`config.mk`:
```
export PLATFORM = ihp-sg13g2
export DESIGN_NAME = serial_subtractor_8bit_flat
export DESIGN_NICKNAME = d
export VERILOG_FILES = /design/src/rtl/serial_subtractor_8bit_if.sv /design/src/rtl/serial_subtractor_8bit.sv /design/src/flat_wrapper.sv
export SDC_FILE = /design/constraint.sdc
export NUM_CORES = 1
export LEC_CHECK = 0
export ABC_AREA = 1
export BUFFER_PORTS_ARGS = -buffer_cell sg13g2_buf_2
export CAP_MARGIN = 20
export CORE_ASPECT_RATIO = 0.7
export CORE_MARGIN = 24
export CORE_UTILIZATION = 55
export DETAILED_ROUTE_END_ITERATION = 10
export GPL_TIMING_DRIVEN = 0
export PLACE_DENSITY = 0.79
export SYNTH_ARGS = -nofsm -noshare
export SYNTH_HDL_FRONTEND = slang
export SYNTH_SLANG_ARGS = --single-unit
```
`constraint.sdc`:
```
create_clock -name clk -period 1.7 [get_ports clk]
set_input_delay 0.17 -clock clk [delete_from_list [all_inputs] [get_ports clk]]
set_output_delay 0.17 -clock clk [all_outputs]
set_load 0.005 [all_outputs]
```
`src/rtl/serial_subtractor_8bit_if.sv`:
```
// Operand/result bundle for the bit-serial subtractor.
// Latency: none (wiring only).
// Backpressure: none; start is a request, busy/done report progress.
// Ports: start, borrowin, a, d (requester -> subtractor);
//        p, borrowout, busy, done (subtractor -> requester).
interface serial_subtractor_8bit_if #(
    parameter int WIDTH = 8
);
    logic             start;
    logic             borrowin;
    logic [WIDTH-1:0] a;
    logic [WIDTH-1:0] d;
    logic [WIDTH-1:0] p;
    logic             borrowout;
    logic             busy;
    logic             done;

    modport master (
        output start, borrowin, a, d,
        input  p, borrowout, busy, done
    );

    modport slave (
        input  start, borrowin, a, d,
        output p, borrowout, busy, done
    );
endinterface

```
`src/rtl/serial_subtractor_8bit.sv`:
```
// Bit-serial subtractor: p/borrowout = a - d - borrowin, one bit per clock, LSB first.
// Latency: start sampled at edge 0, done pulses in the cycle after edge WIDTH.
// Backpressure: start is ignored while busy; it is neither queued nor re-captured.
// Ports: clk, rst (sync, active-high), bus (slave side of serial_subtractor_8bit_if).
// Option: define SUB_SATURATE_EN to clamp p to 0 whenever the final borrow is set.
module serial_subtractor_8bit #(
    parameter int WIDTH = 8
) (
    input  logic                         clk,
    input  logic                         rst,
    serial_subtractor_8bit_if.slave      bus
);
    localparam int CW = $clog2(WIDTH);
    localparam logic [CW-1:0] LAST_BIT = CW'(WIDTH - 1);

    typedef enum logic [1:0] {
        IDLE  = 2'd0,
        SHIFT = 2'd1,
        DONE  = 2'd2
    } state_t;

    state_t           state;
    state_t           state_nxt;
    logic [CW-1:0]    cnt;
    logic [WIDTH-1:0] a_sh;
    logic [WIDTH-1:0] d_sh;
    // Holds the difference bits produced so far, top-aligned; the bit
    // computed this cycle is appended above it to form the full result.
    logic [WIDTH-2:0] r_sh;
    logic             b_q;
    logic [WIDTH-1:0] p_q;
    logic             bo_q;

    logic             diff;
    logic             b_nxt;
    logic             last_bit;
    logic [WIDTH-1:0] res_full;
    logic [WIDTH-1:0] res_load;

    // One full-subtractor slice on the current LSBs.
    always_comb begin
        diff     = a_sh[0] ^ d_sh[0] ^ b_q;
        b_nxt    = (~a_sh[0] & d_sh[0]) | (~(a_sh[0] ^ d_sh[0]) & b_q);
        last_bit = (cnt == LAST_BIT);
        res_full = {diff, r_sh};
`ifdef SUB_SATURATE_EN
        res_load = b_nxt ? '0 : res_full;
`else
        res_load = res_full;
`endif
    end

    always_comb begin
        state_nxt = state;
        case (state)
            IDLE:    if (bus.start) state_nxt = SHIFT;
            SHIFT:   if (last_bit)  state_nxt = DONE;
            DONE:    state_nxt = IDLE;
            default: state_nxt = IDLE;
        endcase
    end

    always_ff @(posedge clk) begin
        if (rst) begin
            state <= IDLE;
        end else begin
            state <= state_nxt;
        end
    end

    always_ff @(posedge clk) begin
        if (rst) begin
            cnt  <= '0;
            a_sh <= '0;
            d_sh <= '0;
            r_sh <= '0;
            b_q  <= 1'b0;
            p_q  <= '0;
            bo_q <= 1'b0;
        end else begin
            case (state)
                IDLE: begin
                    if (bus.start) begin
                        a_sh <= bus.a;
                        d_sh <= bus.d;
                        b_q  <= bus.borrowin;
                        r_sh <= '0;
                        cnt  <= '0;
                    end
                end
                SHIFT: begin
                    a_sh <= a_sh >> 1;
                    d_sh <= d_sh >> 1;
                    r_sh <= res_full[WIDTH-1:1];
                    b_q  <= b_nxt;
                    cnt  <= cnt + 1'b1;
                    if (last_bit) begin
                        p_q  <= res_load;
                        bo_q <= b_nxt;
                    end
                end
                default: begin
                end
            endcase
        end
    end

    assign bus.p         = p_q;
    assign bus.borrowout = bo_q;
    assign bus.busy      = (state != IDLE);
    assign bus.done      = (state == DONE);
endmodule

```
`src/flat_wrapper.sv`:
```
// flat-port wrapper written by rule: the top's interface ports become plain ports
module serial_subtractor_8bit_flat 
#(
    parameter int WIDTH = 8
)
  (clk, rst, bus_start, bus_borrowin, bus_a, bus_d, bus_p, bus_borrowout, bus_busy, bus_done);
  serial_subtractor_8bit_if #(.WIDTH(WIDTH)) bus_i ();
  input  logic clk;
  input  logic rst;
  input wire logic [$bits(bus_i.start)-1:0] bus_start;
  input wire logic [$bits(bus_i.borrowin)-1:0] bus_borrowin;
  input wire logic [$bits(bus_i.a)-1:0] bus_a;
  input wire logic [$bits(bus_i.d)-1:0] bus_d;
  output wire logic [$bits(bus_i.p)-1:0] bus_p;
  output wire logic [$bits(bus_i.borrowout)-1:0] bus_borrowout;
  output wire logic [$bits(bus_i.busy)-1:0] bus_busy;
  output wire logic [$bits(bus_i.done)-1:0] bus_done;
  assign bus_i.start = bus_start;
  assign bus_i.borrowin = bus_borrowin;
  assign bus_i.a = bus_a;
  assign bus_i.d = bus_d;
  assign bus_p = bus_i.p;
  assign bus_borrowout = bus_i.borrowout;
  assign bus_busy = bus_i.busy;
  assign bus_done = bus_i.done;
  serial_subtractor_8bit #(.WIDTH(WIDTH)) u_core (.clk(clk), .rst(rst), .bus(bus_i));
endmodule
```
`ihp-sg13g2_excerpts/config.mk`:
```
# Some lines of ihp-sg13g2/config.mk
# A value set with ?= is a default, which the design's own settings replace.
export DONT_USE_CELLS += \
sg13g2_lgcp_1 \
sg13g2_sighold \
sg13g2_slgcp_1 \
sg13g2_dfrbp_2
export CORE_MARGIN ?= 17.5
export PLACE_DENSITY ?= 0.65
export MIN_ROUTING_LAYER    ?= Metal2
export MAX_ROUTING_LAYER    ?= Metal5
```
`ihp-sg13g2_excerpts/tech.lef`:
```
# Some lines of ihp-sg13g2/lef/sg13g2_tech.lef
LAYER Metal1
  TYPE ROUTING ;
  DIRECTION HORIZONTAL ;
  PITCH 0.42 ;
  WIDTH 0.16 ;
END Metal1
LAYER Metal2
  TYPE ROUTING ;
  DIRECTION VERTICAL ;
  PITCH 0.48 ;
  WIDTH 0.20 ;
END Metal2
LAYER Metal3
  TYPE ROUTING ;
  DIRECTION HORIZONTAL ;
  PITCH 0.42 ;
  WIDTH 0.20 ;
END Metal3
LAYER Metal4
  TYPE ROUTING ;
  DIRECTION VERTICAL ;
  PITCH 0.48 ;
  WIDTH 0.20 ;
END Metal4
LAYER Metal5
  TYPE ROUTING ;
  DIRECTION HORIZONTAL ;
  PITCH 0.42 ;
  WIDTH 0.20 ;
END Metal5
# Some lines of ihp-sg13g2/lef/sg13g2_stdcell.lef
SITE CoreSite
  CLASS CORE ;
  SIZE 0.48 BY 3.78 ;
END CoreSite
```
`ihp-sg13g2_excerpts/setRC.tcl`:
```
# Some lines of ihp-sg13g2/setRC.tcl
# kohm/um and pF/um, for estimates until the routed wires are extracted.
set_layer_rc -layer Metal2 -resistance 2.53519E-03 -capacitance 1.69121E-04
set_layer_rc -layer Metal3 -resistance 1.54329E-03 -capacitance 1.82832E-04
set_layer_rc -layer Metal4 -resistance 6.31424E-04 -capacitance 1.66454E-04
set_layer_rc -layer Metal5 -resistance 6.84051E-04 -capacitance 8.57431E-05
set_wire_rc -signal -resistance 2.07259E-03 -capacitance 1.73072E-04
set_wire_rc -clock -resistance 2.48603E-03 -capacitance 1.44812E-04
```
`ihp-sg13g2_excerpts/cells.lib`:
```
/* Parts of the Liberty data used for synthesis and timing (excerpt, values as in the source). It
   holds, for a selection of cell families, the type with the most instances after synthesis of run
   1. Some cells of the worst setup path after layout of run 1 are included. Some of that path's
   arcs have their delay table, with only the index points near the path's slews and loads.
   Everything else is left out. */
/* ihp-sg13g2/lib/sg13g2_stdcell_typ_1p20V_25C.lib */
library (sg13g2_stdcell_typ_1p20V_25C) {
  delay_model : table_lookup;
  capacitive_load_unit (1,pf);
  leakage_power_unit : "1pW";
  time_unit : "1ns";
  voltage_unit : "1V";
  nom_temperature : 25;
  nom_voltage : 1.2;
  operating_conditions (sg13g2_stdcell_typ_1p20V_25C) {
    process : 1;
    temperature : 25;
    voltage : 1.2;
  }
  lu_table_template (TIMING_DELAY_7x7ds1) {
    variable_1 : input_net_transition;
    variable_2 : total_output_net_capacitance;
  }
  cell (sg13g2_buf_8) {
    area : 23.5872;
    pin (X) {
      direction : "output";
      function : "A";
      timing () {
        related_pin : "A";
        timing_sense : positive_unate;
        timing_type : combinational;
        cell_rise (TIMING_DELAY_7x7ds1) {
          index_1 ("0.0186, 0.0966, 0.174, 0.3294");
          index_2 ("0.001, 0.1872");
          values ( \
            "0.0558704, 0.128711", \
            "0.0936785, 0.167695", \
            "0.118276, 0.194256", \
            "0.153844, 0.234287" \
          );
        }
      }
    }
    pin (A) {
      direction : "input";
      capacitance : 0.00856578;
      rise_capacitance : 0.00870885;
      fall_capacitance : 0.00842272;
    }
  }
  cell (sg13g2_dfrbpq_1) {
    area : 48.9888;
    cell_leakage_power : 510.516;
    pin (Q) {
      direction : "output";
      function : "IQ";
      timing () {
        related_pin : "CLK";
        timing_sense : non_unate;
        timing_type : rising_edge;
        cell_rise (TIMING_DELAY_7x7ds1) {
          index_1 ("0.0186, 0.0966, 0.174");
          index_2 ("0.0234, 0.039, 0.0648");
          values ( \
            "0.221556, 0.264872, 0.336742", \
            "0.259702, 0.303134, 0.374646", \
            "0.28525, 0.328671, 0.400172" \
          );
        }
      }
    }
    pin (CLK) {
      direction : "input";
      capacitance : 0.00276968;
      rise_capacitance : 0.00296935;
      fall_capacitance : 0.00253673;
    }
    pin (D) {
      direction : "input";
      capacitance : 0.00141962;
      rise_capacitance : 0.00140953;
      fall_capacitance : 0.00142972;
    }
    pin (RESET_B) {
      direction : "input";
      capacitance : 0.00508666;
      rise_capacitance : 0.00509659;
      fall_capacitance : 0.00507838;
    }
    ff (IQ,IQN) {
      clear : "RESET_B'";
      clocked_on : "CLK";
      next_state : "D";
    }
  }
  cell (sg13g2_nand2_1) {
    area : 7.2576;
    cell_leakage_power : 81.2456;
    pin (Y) {
      direction : "output";
      function : "!(A*B)";
    }
    pin (A) {
      direction : "input";
      capacitance : 0.00288593;
      rise_capacitance : 0.00292764;
      fall_capacitance : 0.00284422;
    }
    pin (B) {
      direction : "input";
      capacitance : 0.00297812;
      rise_capacitance : 0.00309603;
      fall_capacitance : 0.0028602;
    }
  }
  cell (sg13g2_nand2_2) {
    area : 10.8864;
    pin (Y) {
      direction : "output";
      function : "!(A*B)";
      timing () {
        related_pin : "A";
        timing_sense : negative_unate;
        timing_type : combinational;
        cell_rise (TIMING_DELAY_7x7ds1) {
          index_1 ("0.0186, 0.0966, 0.174");
          index_2 ("0.001, 0.0468");
          values ( \
            "0.0204448, 0.0866931", \
            "0.0389719, 0.129352", \
            "0.0479238, 0.162963" \
          );
        }
      }
    }
    pin (A) {
      direction : "input";
      capacitance : 0.00559162;
      rise_capacitance : 0.00568422;
      fall_capacitance : 0.00549903;
    }
    pin (B) {
      direction : "input";
      capacitance : 0.00571313;
      rise_capacitance : 0.00595231;
      fall_capacitance : 0.00547395;
    }
  }
  cell (sg13g2_nor2b_1) {
    area : 9.072;
    pin (Y) {
      direction : "output";
      function : "!(A+!B_N)";
      timing () {
        related_pin : "A";
        timing_sense : negative_unate;
        timing_type : combinational;
        cell_rise (TIMING_DELAY_7x7ds1) {
          index_1 ("0.0186, 0.0966");
          index_2 ("0.001, 0.0234, 0.039");
          values ( \
            "0.035322, 0.168088, 0.258256", \
            "0.0582541, 0.20336, 0.293643" \
          );
        }
      }
    }
    pin (A) {
      direction : "input";
      capacitance : 0.00292348;
      rise_capacitance : 0.00299738;
      fall_capacitance : 0.00284958;
    }
    pin (B_N) {
      direction : "input";
      capacitance : 0.00226593;
      rise_capacitance : 0.00229613;
      fall_capacitance : 0.00223574;
    }
  }
  cell (sg13g2_o21ai_1) {
    area : 9.072;
    cell_leakage_power : 126.64;
    pin (Y) {
      direction : "output";
      function : "!((A1+A2)*B1)";
      timing () {
        related_pin : "A2";
        timing_sense : negative_unate;
        timing_type : combinational;
        cell_fall (TIMING_DELAY_7x7ds1) {
          index_1 ("0.174, 0.3294, 0.6408");
          index_2 ("0.001, 0.0234");
          values ( \
            "0.0752713, 0.197652", \
            "0.0903018, 0.244209", \
            "0.105905, 0.314431" \
          );
        }
      }
    }
    pin (A1) {
      direction : "input";
      capacitance : 0.00337155;
      rise_capacitance : 0.00346418;
      fall_capacitance : 0.00327892;
    }
    pin (A2) {
      direction : "input";
      capacitance : 0.0033406;
      rise_capacitance : 0.00352754;
      fall_capacitance : 0.00315366;
    }
    pin (B1) {
      direction : "input";
      capacitance : 0.00320963;
      rise_capacitance : 0.00329962;
      fall_capacitance : 0.00311964;
    }
  }
}
```
## Cells and area after synthesis of run 1, for the excerpt's cell types

Cells by type:

| cell type | number | area (um2) |
|---|---|---|
| nand2_1 | 62 | 450.0 |
| dfrbpq_1 | 38 | 1,861.6 |
| o21ai_1 | 22 | 199.6 |
| nor2b_1 | 17 | 154.2 |
| buf_8 | 4 | 94.3 |
| nand2_2 | 4 | 43.5 |
| types not in the excerpt (11) | 71 | 580.6 |
| all cells | 218 | 3,383.9 |

## Cell delays on the worst setup path of the routed design of run 1

With extracted wires. A load is pins plus wire; the timer also models wire resistance, so a delay can differ from the table's value at that load.

| start of the path | value |
|---|---|
| path type | register to register |
| launch clock arrival | 0.2130 ns |

Arcs:

| cell type | arc | transitions | wire delay to the input (ns) | input transition (ns) | fanout | load capacitance (pF) | cell delay (ns) |
|---|---|---|---|---|---|---|---|
| dfrbpq_1 | CLK -> Q | rise -> rise | 0.0000 | 0.0379 | 6 | 0.0343 | 0.2608 |
| nand2_2 | B -> Y | rise -> fall | 0.0009 | 0.1446 | 2 | 0.0146 | 0.1024 |
| buf_1 | A -> X | fall -> fall | 0.0001 | 0.0658 | 8 | 0.0442 | 0.1748 |
| nand2_2 | A -> Y | fall -> rise | 0.0003 | 0.1414 | 3 | 0.0156 | 0.0775 |
| buf_8 | A -> X | rise -> rise | 0.0001 | 0.0611 | 3 | 0.0169 | 0.0827 |
| buf_1 | A -> X | rise -> rise | 0.0001 | 0.0237 | 8 | 0.0486 | 0.1871 |
| buf_8 | A -> X | rise -> rise | 0.0011 | 0.2024 | 3 | 0.0137 | 0.1300 |
| buf_1 | A -> X | rise -> rise | 0.0001 | 0.0294 | 8 | 0.0498 | 0.1928 |
| o21ai_1 | A2 -> Y | rise -> fall | 0.0019 | 0.2076 | 1 | 0.0037 | 0.0940 |
| nor2b_1 | A -> Y | fall -> rise | 0.0000 | 0.0593 | 1 | 0.0038 | 0.0647 |

| at the end point | value |
|---|---|
| arrival time | 1.5843 ns |
| required time | 1.7921 ns |
| path slack | 0.2078 ns |

==> impl_metrics.json, run 1 <==
{
  "worst_pin_slew_ps": 287.4,
  "fin_util": 0.7295,
  "htreeDepth": 3,
  "path_max_fanout": 8,
  "min_path_type": "primary input to register",
  "ctsHoldBuffers": 0,
  "cts.sinks": 38,
  "die_w_um": 141.8,
  "multiInputGateArea_um2": 1325,
  "hp-start": "bus_d[7]",
  "grt_pass1_wl_mm": 9.813,
  "yosysUniqueCellTypes": 17,
  "fanout_violations": 0,
  "layout.nets": 325,
  "antennaDiodeCount": 0,
  "slew_headroom": 0.8854,
  "initial_utilization": 0.5978,
  "metal3_usage": 0.09131,
  "synth_cells": 218,
  "hpwlAfterDp_mm": 4.931,
  "yosysWarnings": 1,
  "drt-vias-per-instance": 5.095,
  "cts_tree": "built",
  "metal4_length_um": 90,
  "metal4_usage": 0,
  "io_pins": 31,
  "num_rows": 16,
  "p_leak_uw": 0.1159,
  "num_vias": 1554,
  "fin_setup_tns_ps": 0,
  "ctsRootBufferMaster": "buf_4",
  "startpoint_type": "register",
  "grt_antenna_before_repair": 0,
  "overflow": 0,
  "critPathKind": "register to register",
  "grt_max_degree": 9,
  "gp_congestion": 0.5026,
  "wl_per_cell_um": 20.05,
  "remaining_drc_errors": 0,
  "top_usage_layer": "Metal2",
  "ant_nets": 0,
  "maxCapViolations": 0,
  "core_area_um2": 5661,
  "drive_above_1_share": 0.1770,
  "ys_seq_area_frac": 0.5501,
  "cts.path.max_buffers": 2,
  "min_to": "u_core.d_sh[7]",
  "r2r_end": "u_core.d_sh[6]",
  "cts_made_buffers": 9,
  "powerDensity_nw_per_um2": 438.4,
  "port-buffer-count": 29,
  "crit_arrival_ps": 1580,
  "syn-cell-area_um2": 3384,
  "period_needed_ps": 1492,
  "dieArea_um2": 16110,
  "synth.avg_cell_area_um2": 15.52,
  "post-cts-setup-buffers": 0,
  "critPathCaptureType": "register",
  "rsz0062_at_grt": "false",
  "final-hold-violation-count": 0,
  "track_usage": 0.05679,
  "ys_ff_latch": 38,
  "drt_iter0_markers": 73,
  "clk_pin_slew_worst_paths_ps": 40,
  "max-vdd-ir-drop_mv": 2.675,
  "clk_latency_ps": 220,
  "register_area_um2": 1862,
  "grt_use_metal2": 0.1419,
  "syn_to_final_growth_pct": 22.04,
  "die_height_um": 113.6,
  "r2r_cells": 9,
  "dpl-instance-area_um2": 3988,
  "outcome": "complete, no violations",
  "finClkSkew_ps": 5.750,
  "setup_violations": 0,
  "rrSetupSlack_ps": 210,
  "fillers": 278,
  "holdWs_ps": 131.3,
  "tap_cells": 0,
  "finalInstanceArea_um2": 4130,
  "period_share": 0.8778,
  "wirelength_mm": 6.116,
  "cts_resized": 0,
  "r2r_start": "u_core.state[0]",
  "fmax_mhz": 670.2,
  "grt_pass1_vias": 1584,
  "slew_viol_final": 0,
  "worstHoldPathCells": 3,
  "worstPathRequired_ps": 1790,
  "dr_wl_metal3_mm": 2.741,
  "first_pass_iters": 4,
  "wl_metal2_mm": 3.284
}
[layout by cell type, fill, tap and decap left out]
master    Yosys  final
a21oi_1      13     13
buf_1         1     11
buf_2         4     33
buf_4         0      9
buf_8         4      4
dfrbpq_1     38     38
inv_1         7      9
inv_2         2      2
nand2_1      62     62
nand2_2       4      4
nand2b_1      3      3
nand3_1      18     18
nor2_1       19     19
nor2_2        2      2
nor2b_1      17     17
nor3_1        1      1
o21ai_1      22     22
tiehi         1     38
[worst max path at each step]
stage | start | endpoint | slack, ps | cells after the start
floorplan | u_core.state[0] | u_core.a_sh[6] | 890 | 6
global placement | u_core.state[0] | u_core.r_sh[5] | 730 | 4
detailed placement | u_core.state[0] | u_core.d_sh[6] | 240 | 9
CTS | u_core.state[0] | u_core.d_sh[6] | 210 | 9
global route | u_core.state[0] | u_core.d_sh[4] | 80 | 9
finish | u_core.state[0] | u_core.d_sh[6] | 210 | 9
[state kept, by name (all words and copies together), names as in the netlist]
signal                flops
u_core.bus.borrowout      1
u_core.bus.p              8
u_core.state              2
u_core.cnt                3
u_core.d_sh               8
u_core.b_q                1
u_core.r_sh               7
u_core.a_sh               8
[stage by stage]
step                cells  total power, uW  setup WS [ps]
CTS                   305             1818          207.1
global route          305             1874          78.00
finish                305             1810          207.8
detailed placement    294             1436          244.3
floorplan             255             1386          886.9
global placement      284             1426          730.1
[per-layer routing]
layer   up-vias  part of all wire
Metal1      865                 -
Metal2      670              0.54
Metal3       19              0.45
Metal4        0             0.015
Metal5        -                 0
[synth_stat cells (all sizes together)]
master   n  area share
a21oi   13       0.035
buf      9       0.041
dfrbpq  38        0.55
inv      9       0.016
nand2   66        0.15
nand2b   3      0.0080
nand3   18       0.048
nor2    21       0.047
nor2b   17       0.046
nor3     1      0.0027
o21ai   22       0.059
tiehi    1      0.0021
[logic make-up (layout without fill, tap and decap cells)]
group / Yosys count / after routing / share of synthesized area
compound gates: 35 / 35 / 0.09383
buf+inv: 18 / 68 / 0.05630
simple gates: 126 / 126 / 0.2976
flops: 38 / 38 / 0.5501
other cells: 1 / 38 / 0.002145
[cell type report]
type | instances | area share
flip-flops and latches | 38 | 0.4508
multi-input cells | 161 | 0.3207
repair buffers | 39 | 0.08128
tie cells | 38 | 0.06678
plain buffers | 9 | 0.03339
clock buffers | 9 | 0.03163
inverters | 9 | 0.01274
clock inverters | 2 | 0.002636
[power breakdown]
part | switching (uW) | internal (uW)
logic | 85.0 | 69.9
clock network | 189 | 197
registers | 16.5 | 1250
total | 290 | 1520
[critical path, cell delays in order (launching register included)]
cell and delay (ps):
dfrbpq_1 260, nand2_2 100, buf_1 170, nand2_2 80, buf_8 80, buf_1 190
buf_8 130, buf_1 190, o21ai_1 90, nor2b_1 60
No activity file was read; power rests on OpenSTA's default activity.
==> run 2, diff against run 1 <==
- PLACE_DENSITY: 0.79 -> 0.85
- REMOVE_ABC_BUFFERS: not set -> 1
==> impl_metrics.json, run 2 (same netlist as run 1, synthesis figures left out) <==
{
  "outcome": "complete, no violations",
  "first_pass_iters": 4,
  "wirelength_mm": 5.936,
  "final_common_cell": "nand2_1",
  "grt_pass1_vias": 1597,
  "cts.path.max_buffers": 2,
  "dpl-instance-area_um2": 3910,
  "maxCapViolations": 0,
  "power_uw": 1803,
  "track_usage": 0.05463,
  "worst_pin_slew_ps": 278.9,
  "rsz0062_at_grt": "false",
  "port-buffer-count": 30,
  "setup_violations": 0,
  "clk_latency_ps": 220,
  "die_height_um": 113.6,
  "core_area_um2": 5661,
  "grt_max_degree": 9,
  "crit_arrival_ps": 1650,
  "num_vias": 1515,
  "rrSetupSlack_ps": 160,
  "finalInstanceArea_um2": 4053,
  "gp_congestion": 0.5047,
  "post-cts-setup-buffers": 0,
  "grt_antenna_before_repair": 0,
  "htreeDepth": 3,
  "tap_cells": 0,
  "io_pins": 31,
  "r2r_start": "u_core.state[0]",
  "ant_nets": 0,
  "antennaDiodeCount": 0,
  "slew_viol_final": 0,
  "final-hold-violation-count": 0,
  "drt-vias-per-instance": 4.984,
  "syn_to_final_growth_pct": 19.79,
  "wl_per_cell_um": 19.53,
  "period_needed_ps": 1541,
  "powerDensity_nw_per_um2": 444.7,
  "period_share": 0.9065,
  "overflow": 0,
  "fmax_mhz": 648.9,
  "worstPathRequired_ps": 1810,
  "drt_iter0_markers": 65,
  "finClkSkew_ps": 3.571,
  "dieArea_um2": 16110,
  "critPathCaptureType": "register",
  "min_path_type": "primary input to register",
  "crit_path_frequent_cell": "buf_1",
  "worstPathCellList": "nand2_2 -> buf_1 -> buf_1 -> nand2_2 -> buf_1 -> buf_2 -> buf_1 -> nand3_1 -> nor2b_1",
  "p_sw_frac": 0.1627,
  "clk_pin_slew_worst_paths_ps": 40,
  "slew_headroom": 0.8888,
  "r2r_cells": 9,
  "critPathKind": "register to register",
  "fanout_violations": 0,
  "max-vdd-ir-drop_mv": 3.803,
  "grt_pass1_wl_mm": 9.583,
  "p_int_uw": 1509,
  "initial_utilization": 0.5978,
  "min_to": "u_core.a_sh[7]",
  "startpoint_type": "register",
  "drive_above_1_share": 0.1579,
  "cts.sinks": 38,
  "switchingPower_uw": 293.3,
  "ctsRootBufferMaster": "buf_4",
  "ctsHoldBuffers": 0,
  "path_max_fanout": 8,
  "hpwlAfterDp_mm": 4.757,
  "worstHoldPathCells": 3,
  "comb_power_share": 0.079,
  "num_rows": 16,
  "holdWs_ps": 129.0,
  "fin_setup_tns_ps": 0,
  "hp-start": "bus_a[7]",
  "cts_tree": "built",
  "layout.nets": 324,
  "slowest_stage": "dfrbpq_1",
  "cts_resized": 0,
  "cts_made_buffers": 9,
  "r2r_end": "u_core.d_sh[0]",
  "die_w_um": 141.8,
  "remaining_drc_errors": 0,
  "clkPwrFrac": 0.217,
  "slowest_delay_ps": 240,
  "p_leak_uw": 0.1166,
  "seq_power_share": 0.704,
  "final_cell_mix": "62 x nand2_1, 38 x dfrbpq_1, 38 x tiehi, 31 x buf_2, 22 x o21ai_1"
}
==> run 2: cell count changes in the layout (fill, tap and decap cells not counted) <==
cell   delta
buf_1     +5
buf_2     -2
buf_8     -4
==> run 2: per-stage QoR <==
stage / instances / setup slack [ps] / util
3_5_place_dp: 293 / 132.1 / 0.6907
3_3_place_gp: 276 / 270.7 / 0.6689
2_1_floorplan: 246 / 600.1 / -
6_report: 304 / 159.0 / 0.7160
4_1_cts: 304 / 111.4 / 0.7157
5_1_grt: 304 / 1.412 / 0.7160
==> run 2: per-layer routing <==
metal / GRT usage / wire, um / share of wire
Metal5: 0 / 0 / 0
Metal2: 0.1351 / 3273 / 0.55
Metal4: 0.0002944 / 70 / 0.012
Metal3: 0.08865 / 2593 / 0.44
==> run 2: critical path: cells and delay by family, from the launching register on <==
kind | cells | cell delay (ps)
buffers and inverters | 5 | 810
DFF | 1 | 240
and+or+nand+nor | 4 | 390
==> run 2: layout make-up <==
type / count / area, um^2
clock buffers: 9 / 130.6
tie cells: 38 / 275.8
repair buffers: 47 / 397.4
inverters: 9 / 52.62
flip-flops and latches: 38 / 1862
clock inverters: 2 / 10.89
fillers: 291 / 1608
multi-input cells: 161 / 1325
==> run 2: worst max-delay path by stage <==
stage                      to  depth (start not counted)  slack, ps             from
2_1_floorplan  u_core.a_sh[7]                          6        600  u_core.state[1]
6_report       u_core.d_sh[0]                          9        160  u_core.state[0]
4_1_cts        u_core.d_sh[0]                          9        110  u_core.state[0]
3_3_place_gp   u_core.d_sh[7]                          6        270  u_core.state[1]
5_1_grt        u_core.d_sh[0]                          9          1  u_core.state[0]
3_5_place_dp   u_core.d_sh[0]                          9        130  u_core.state[0]
==> run 2: power by group through the flow <==
stage               registers (uW)  logic, uW  clock network, uW
floorplan                     1280       90.1                  0
global placement              1280        126                  0
detailed placement            1280        140                  0
CTS                           1270        141                403
global route                  1270        162                435
finish                        1270        142                392
==> run 3, diff against run 2 <==
- CELL_PAD_IN_SITES_DETAIL_PLACEMENT: not set -> 0
- CELL_PAD_IN_SITES_GLOBAL_PLACEMENT: not set -> 1
- CORE_UTILIZATION: 55 -> 48
- PLACE_DENSITY: 0.85 -> 0.92
==> impl_metrics.json, run 3 (same netlist as run 1, synthesis figures left out) <==
{
  "multiInputGateArea_um2": 1325,
  "path_max_fanout": 8,
  "min_to": "u_core.a_sh[7]",
  "grt_antenna_before_repair": 0,
  "cts_tree": "built",
  "fanout_violations": 0,
  "ant_nets": 0,
  "ctsRootBufferMaster": "buf_4",
  "wl_metal2_mm": 3.565,
  "rsz0062_at_grt": "false",
  "wirelength_mm": 6.169,
  "track_usage": 0.05184,
  "r2r_start": "u_core.state[0]",
  "grt_pass1_wl_mm": 9.943,
  "final_common_cell": "nand2_1",
  "worstPathRequired_ps": 1810,
  "die_w_um": 148.4,
  "crit_path_frequent_cell": "buf_1",
  "metal3_usage": 0.07813,
  "worst_pin_slew_ps": 311.3,
  "grt_max_degree": 9,
  "worstHoldPathCells": 3,
  "hp-start": "bus_a[7]",
  "top_usage_layer": "Metal2",
  "metal4_usage": 0,
  "power_uw": 1799,
  "fillers": 367,
  "grt_use_metal2": 0.1358,
  "cts.sinks": 38,
  "antennaDiodeCount": 0,
  "io_pins": 31,
  "layout.nets": 322,
  "period_share": 0.7637,
  "register_area_um2": 1862,
  "gp_congestion": 0.4729,
  "dr_wl_metal3_mm": 2.544,
  "crit_arrival_ps": 1400,
  "worstPathCellList": "nand2_2 -> buf_1 -> nand2_2 -> buf_1 -> buf_1 -> nand3_1 -> nor2b_1",
  "period_needed_ps": 1298,
  "fin_setup_tns_ps": 0,
  "cts_made_buffers": 9,
  "tap_cells": 0,
  "final-hold-violation-count": 0,
  "slowest_delay_ps": 240,
  "final_cell_mix": "62 x nand2_1, 38 x dfrbpq_1, 38 x tiehi, 30 x buf_2, 22 x o21ai_1",
  "htreeDepth": 3,
  "setup_violations": 0,
  "p_leak_uw": 0.1634,
  "startpoint_type": "register",
  "critPathKind": "register to register",
  "rrSetupSlack_ps": 400,
  "first_pass_iters": 4,
  "min_path_type": "primary input to register",
  "r2r_cells": 7,
  "clk_latency_ps": 220,
  "max-vdd-ir-drop_mv": 5.942,
  "drt-vias-per-instance": 4.997,
  "slowest_stage": "dfrbpq_1",
  "core_area_um2": 6447,
  "port-buffer-count": 30,
  "num_vias": 1509,
  "hpwlAfterDp_mm": 4.847,
  "drive_above_1_share": 0.1556,
  "outcome": "complete, no violations",
  "r2r_end": "u_core.a_sh[1]",
  "cts_resized": 0,
  "metal4_length_um": 59,
  "num_rows": 17,
  "slew_viol_final": 0,
  "clk_pin_slew_worst_paths_ps": 40,
  "critPathCaptureType": "register",
  "initial_utilization": 0.5249,
  "finClkSkew_ps": 5.669,
  "powerDensity_nw_per_um2": 445.7,
  "dieArea_um2": 17540,
  "ctsHoldBuffers": 0,
  "fmax_mhz": 770.2,
  "die_height_um": 118.3,
  "wl_per_cell_um": 20.43,
  "maxCapViolations": 0,
  "slew_headroom": 0.8759,
  "post-cts-setup-buffers": 0,
  "syn_to_final_growth_pct": 19.30,
  "grt_pass1_vias": 1610,
  "cts.path.max_buffers": 2,
  "drt_iter0_markers": 76,
  "remaining_drc_errors": 0,
  "overflow": 0
}
## run 3: cell count changes in the layout (fill, tap and decap cells not counted), sizes merged
cell / previous run / this run
buf: 56 / 54
## run 3: worst max-delay path by stage
stage	slack, ps	start	end
final	400	u_core.state[0]	u_core.a_sh[1]
after global routing	270	u_core.state[0]	u_core.a_sh[1]
after CTS	400	u_core.state[0]	u_core.a_sh[1]
after detailed placement	410	u_core.state[0]	u_core.a_sh[1]
after global placement	230	u_core.state[1]	u_core.a_sh[7]
after floorplan	600	u_core.state[1]	u_core.a_sh[7]
## run 3: final cells by class
class | instances | area share
inverters | 9 | 0.01303
repair buffers | 45 | 0.09438
tie cells | 38 | 0.06831
multi-input cells | 161 | 0.3281
flip-flops and latches | 38 | 0.4611
clock inverters | 2 | 0.002697
clock buffers | 9 | 0.03236
## run 3: layer usage
| layer | up-vias | share of wire |
|---|---|---|
| Metal1 | 860 | - |
| Metal2 | 628 | 0.58 |
| Metal3 | 21 | 0.41 |
| Metal4 | 0 | 0.0096 |
| Metal5 | - | 0 |
## run 3: metrics by stage
| step | setup WS [ps] | utilization | instances | hold slack [ps] | cell area, um^2 |
|---|---|---|---|---|---|
| 6_report | 401.7 | 0.6262 | 302 | 130.1 | 4037 |
| 2_1_floorplan | 600.1 | - | 246 | 222.7 | 3514 |
| 3_3_place_gp | 229.3 | 0.5874 | 276 | 272.9 | 3787 |
| 4_1_cts | 397.6 | 0.6262 | 302 | 117.5 | 4037 |
| 3_5_place_dp | 405.8 | 0.6043 | 291 | 276.3 | 3896 |
| 5_1_grt | 270.0 | 0.6262 | 302 | 117.4 | 4037 |
## run 3: power breakdown
part | internal (uW) | switching [uW]
sequential | 1250 | 15.6
clock | 197 | 192
combinational | 58.0 | 83.9
## run 3: worst max-delay path: cells and delay by family (launching register included)
family	cells	cell delay [ps]
buffers and inverters	3	560
and+or+nand+nor	4	380
DFF	1	240
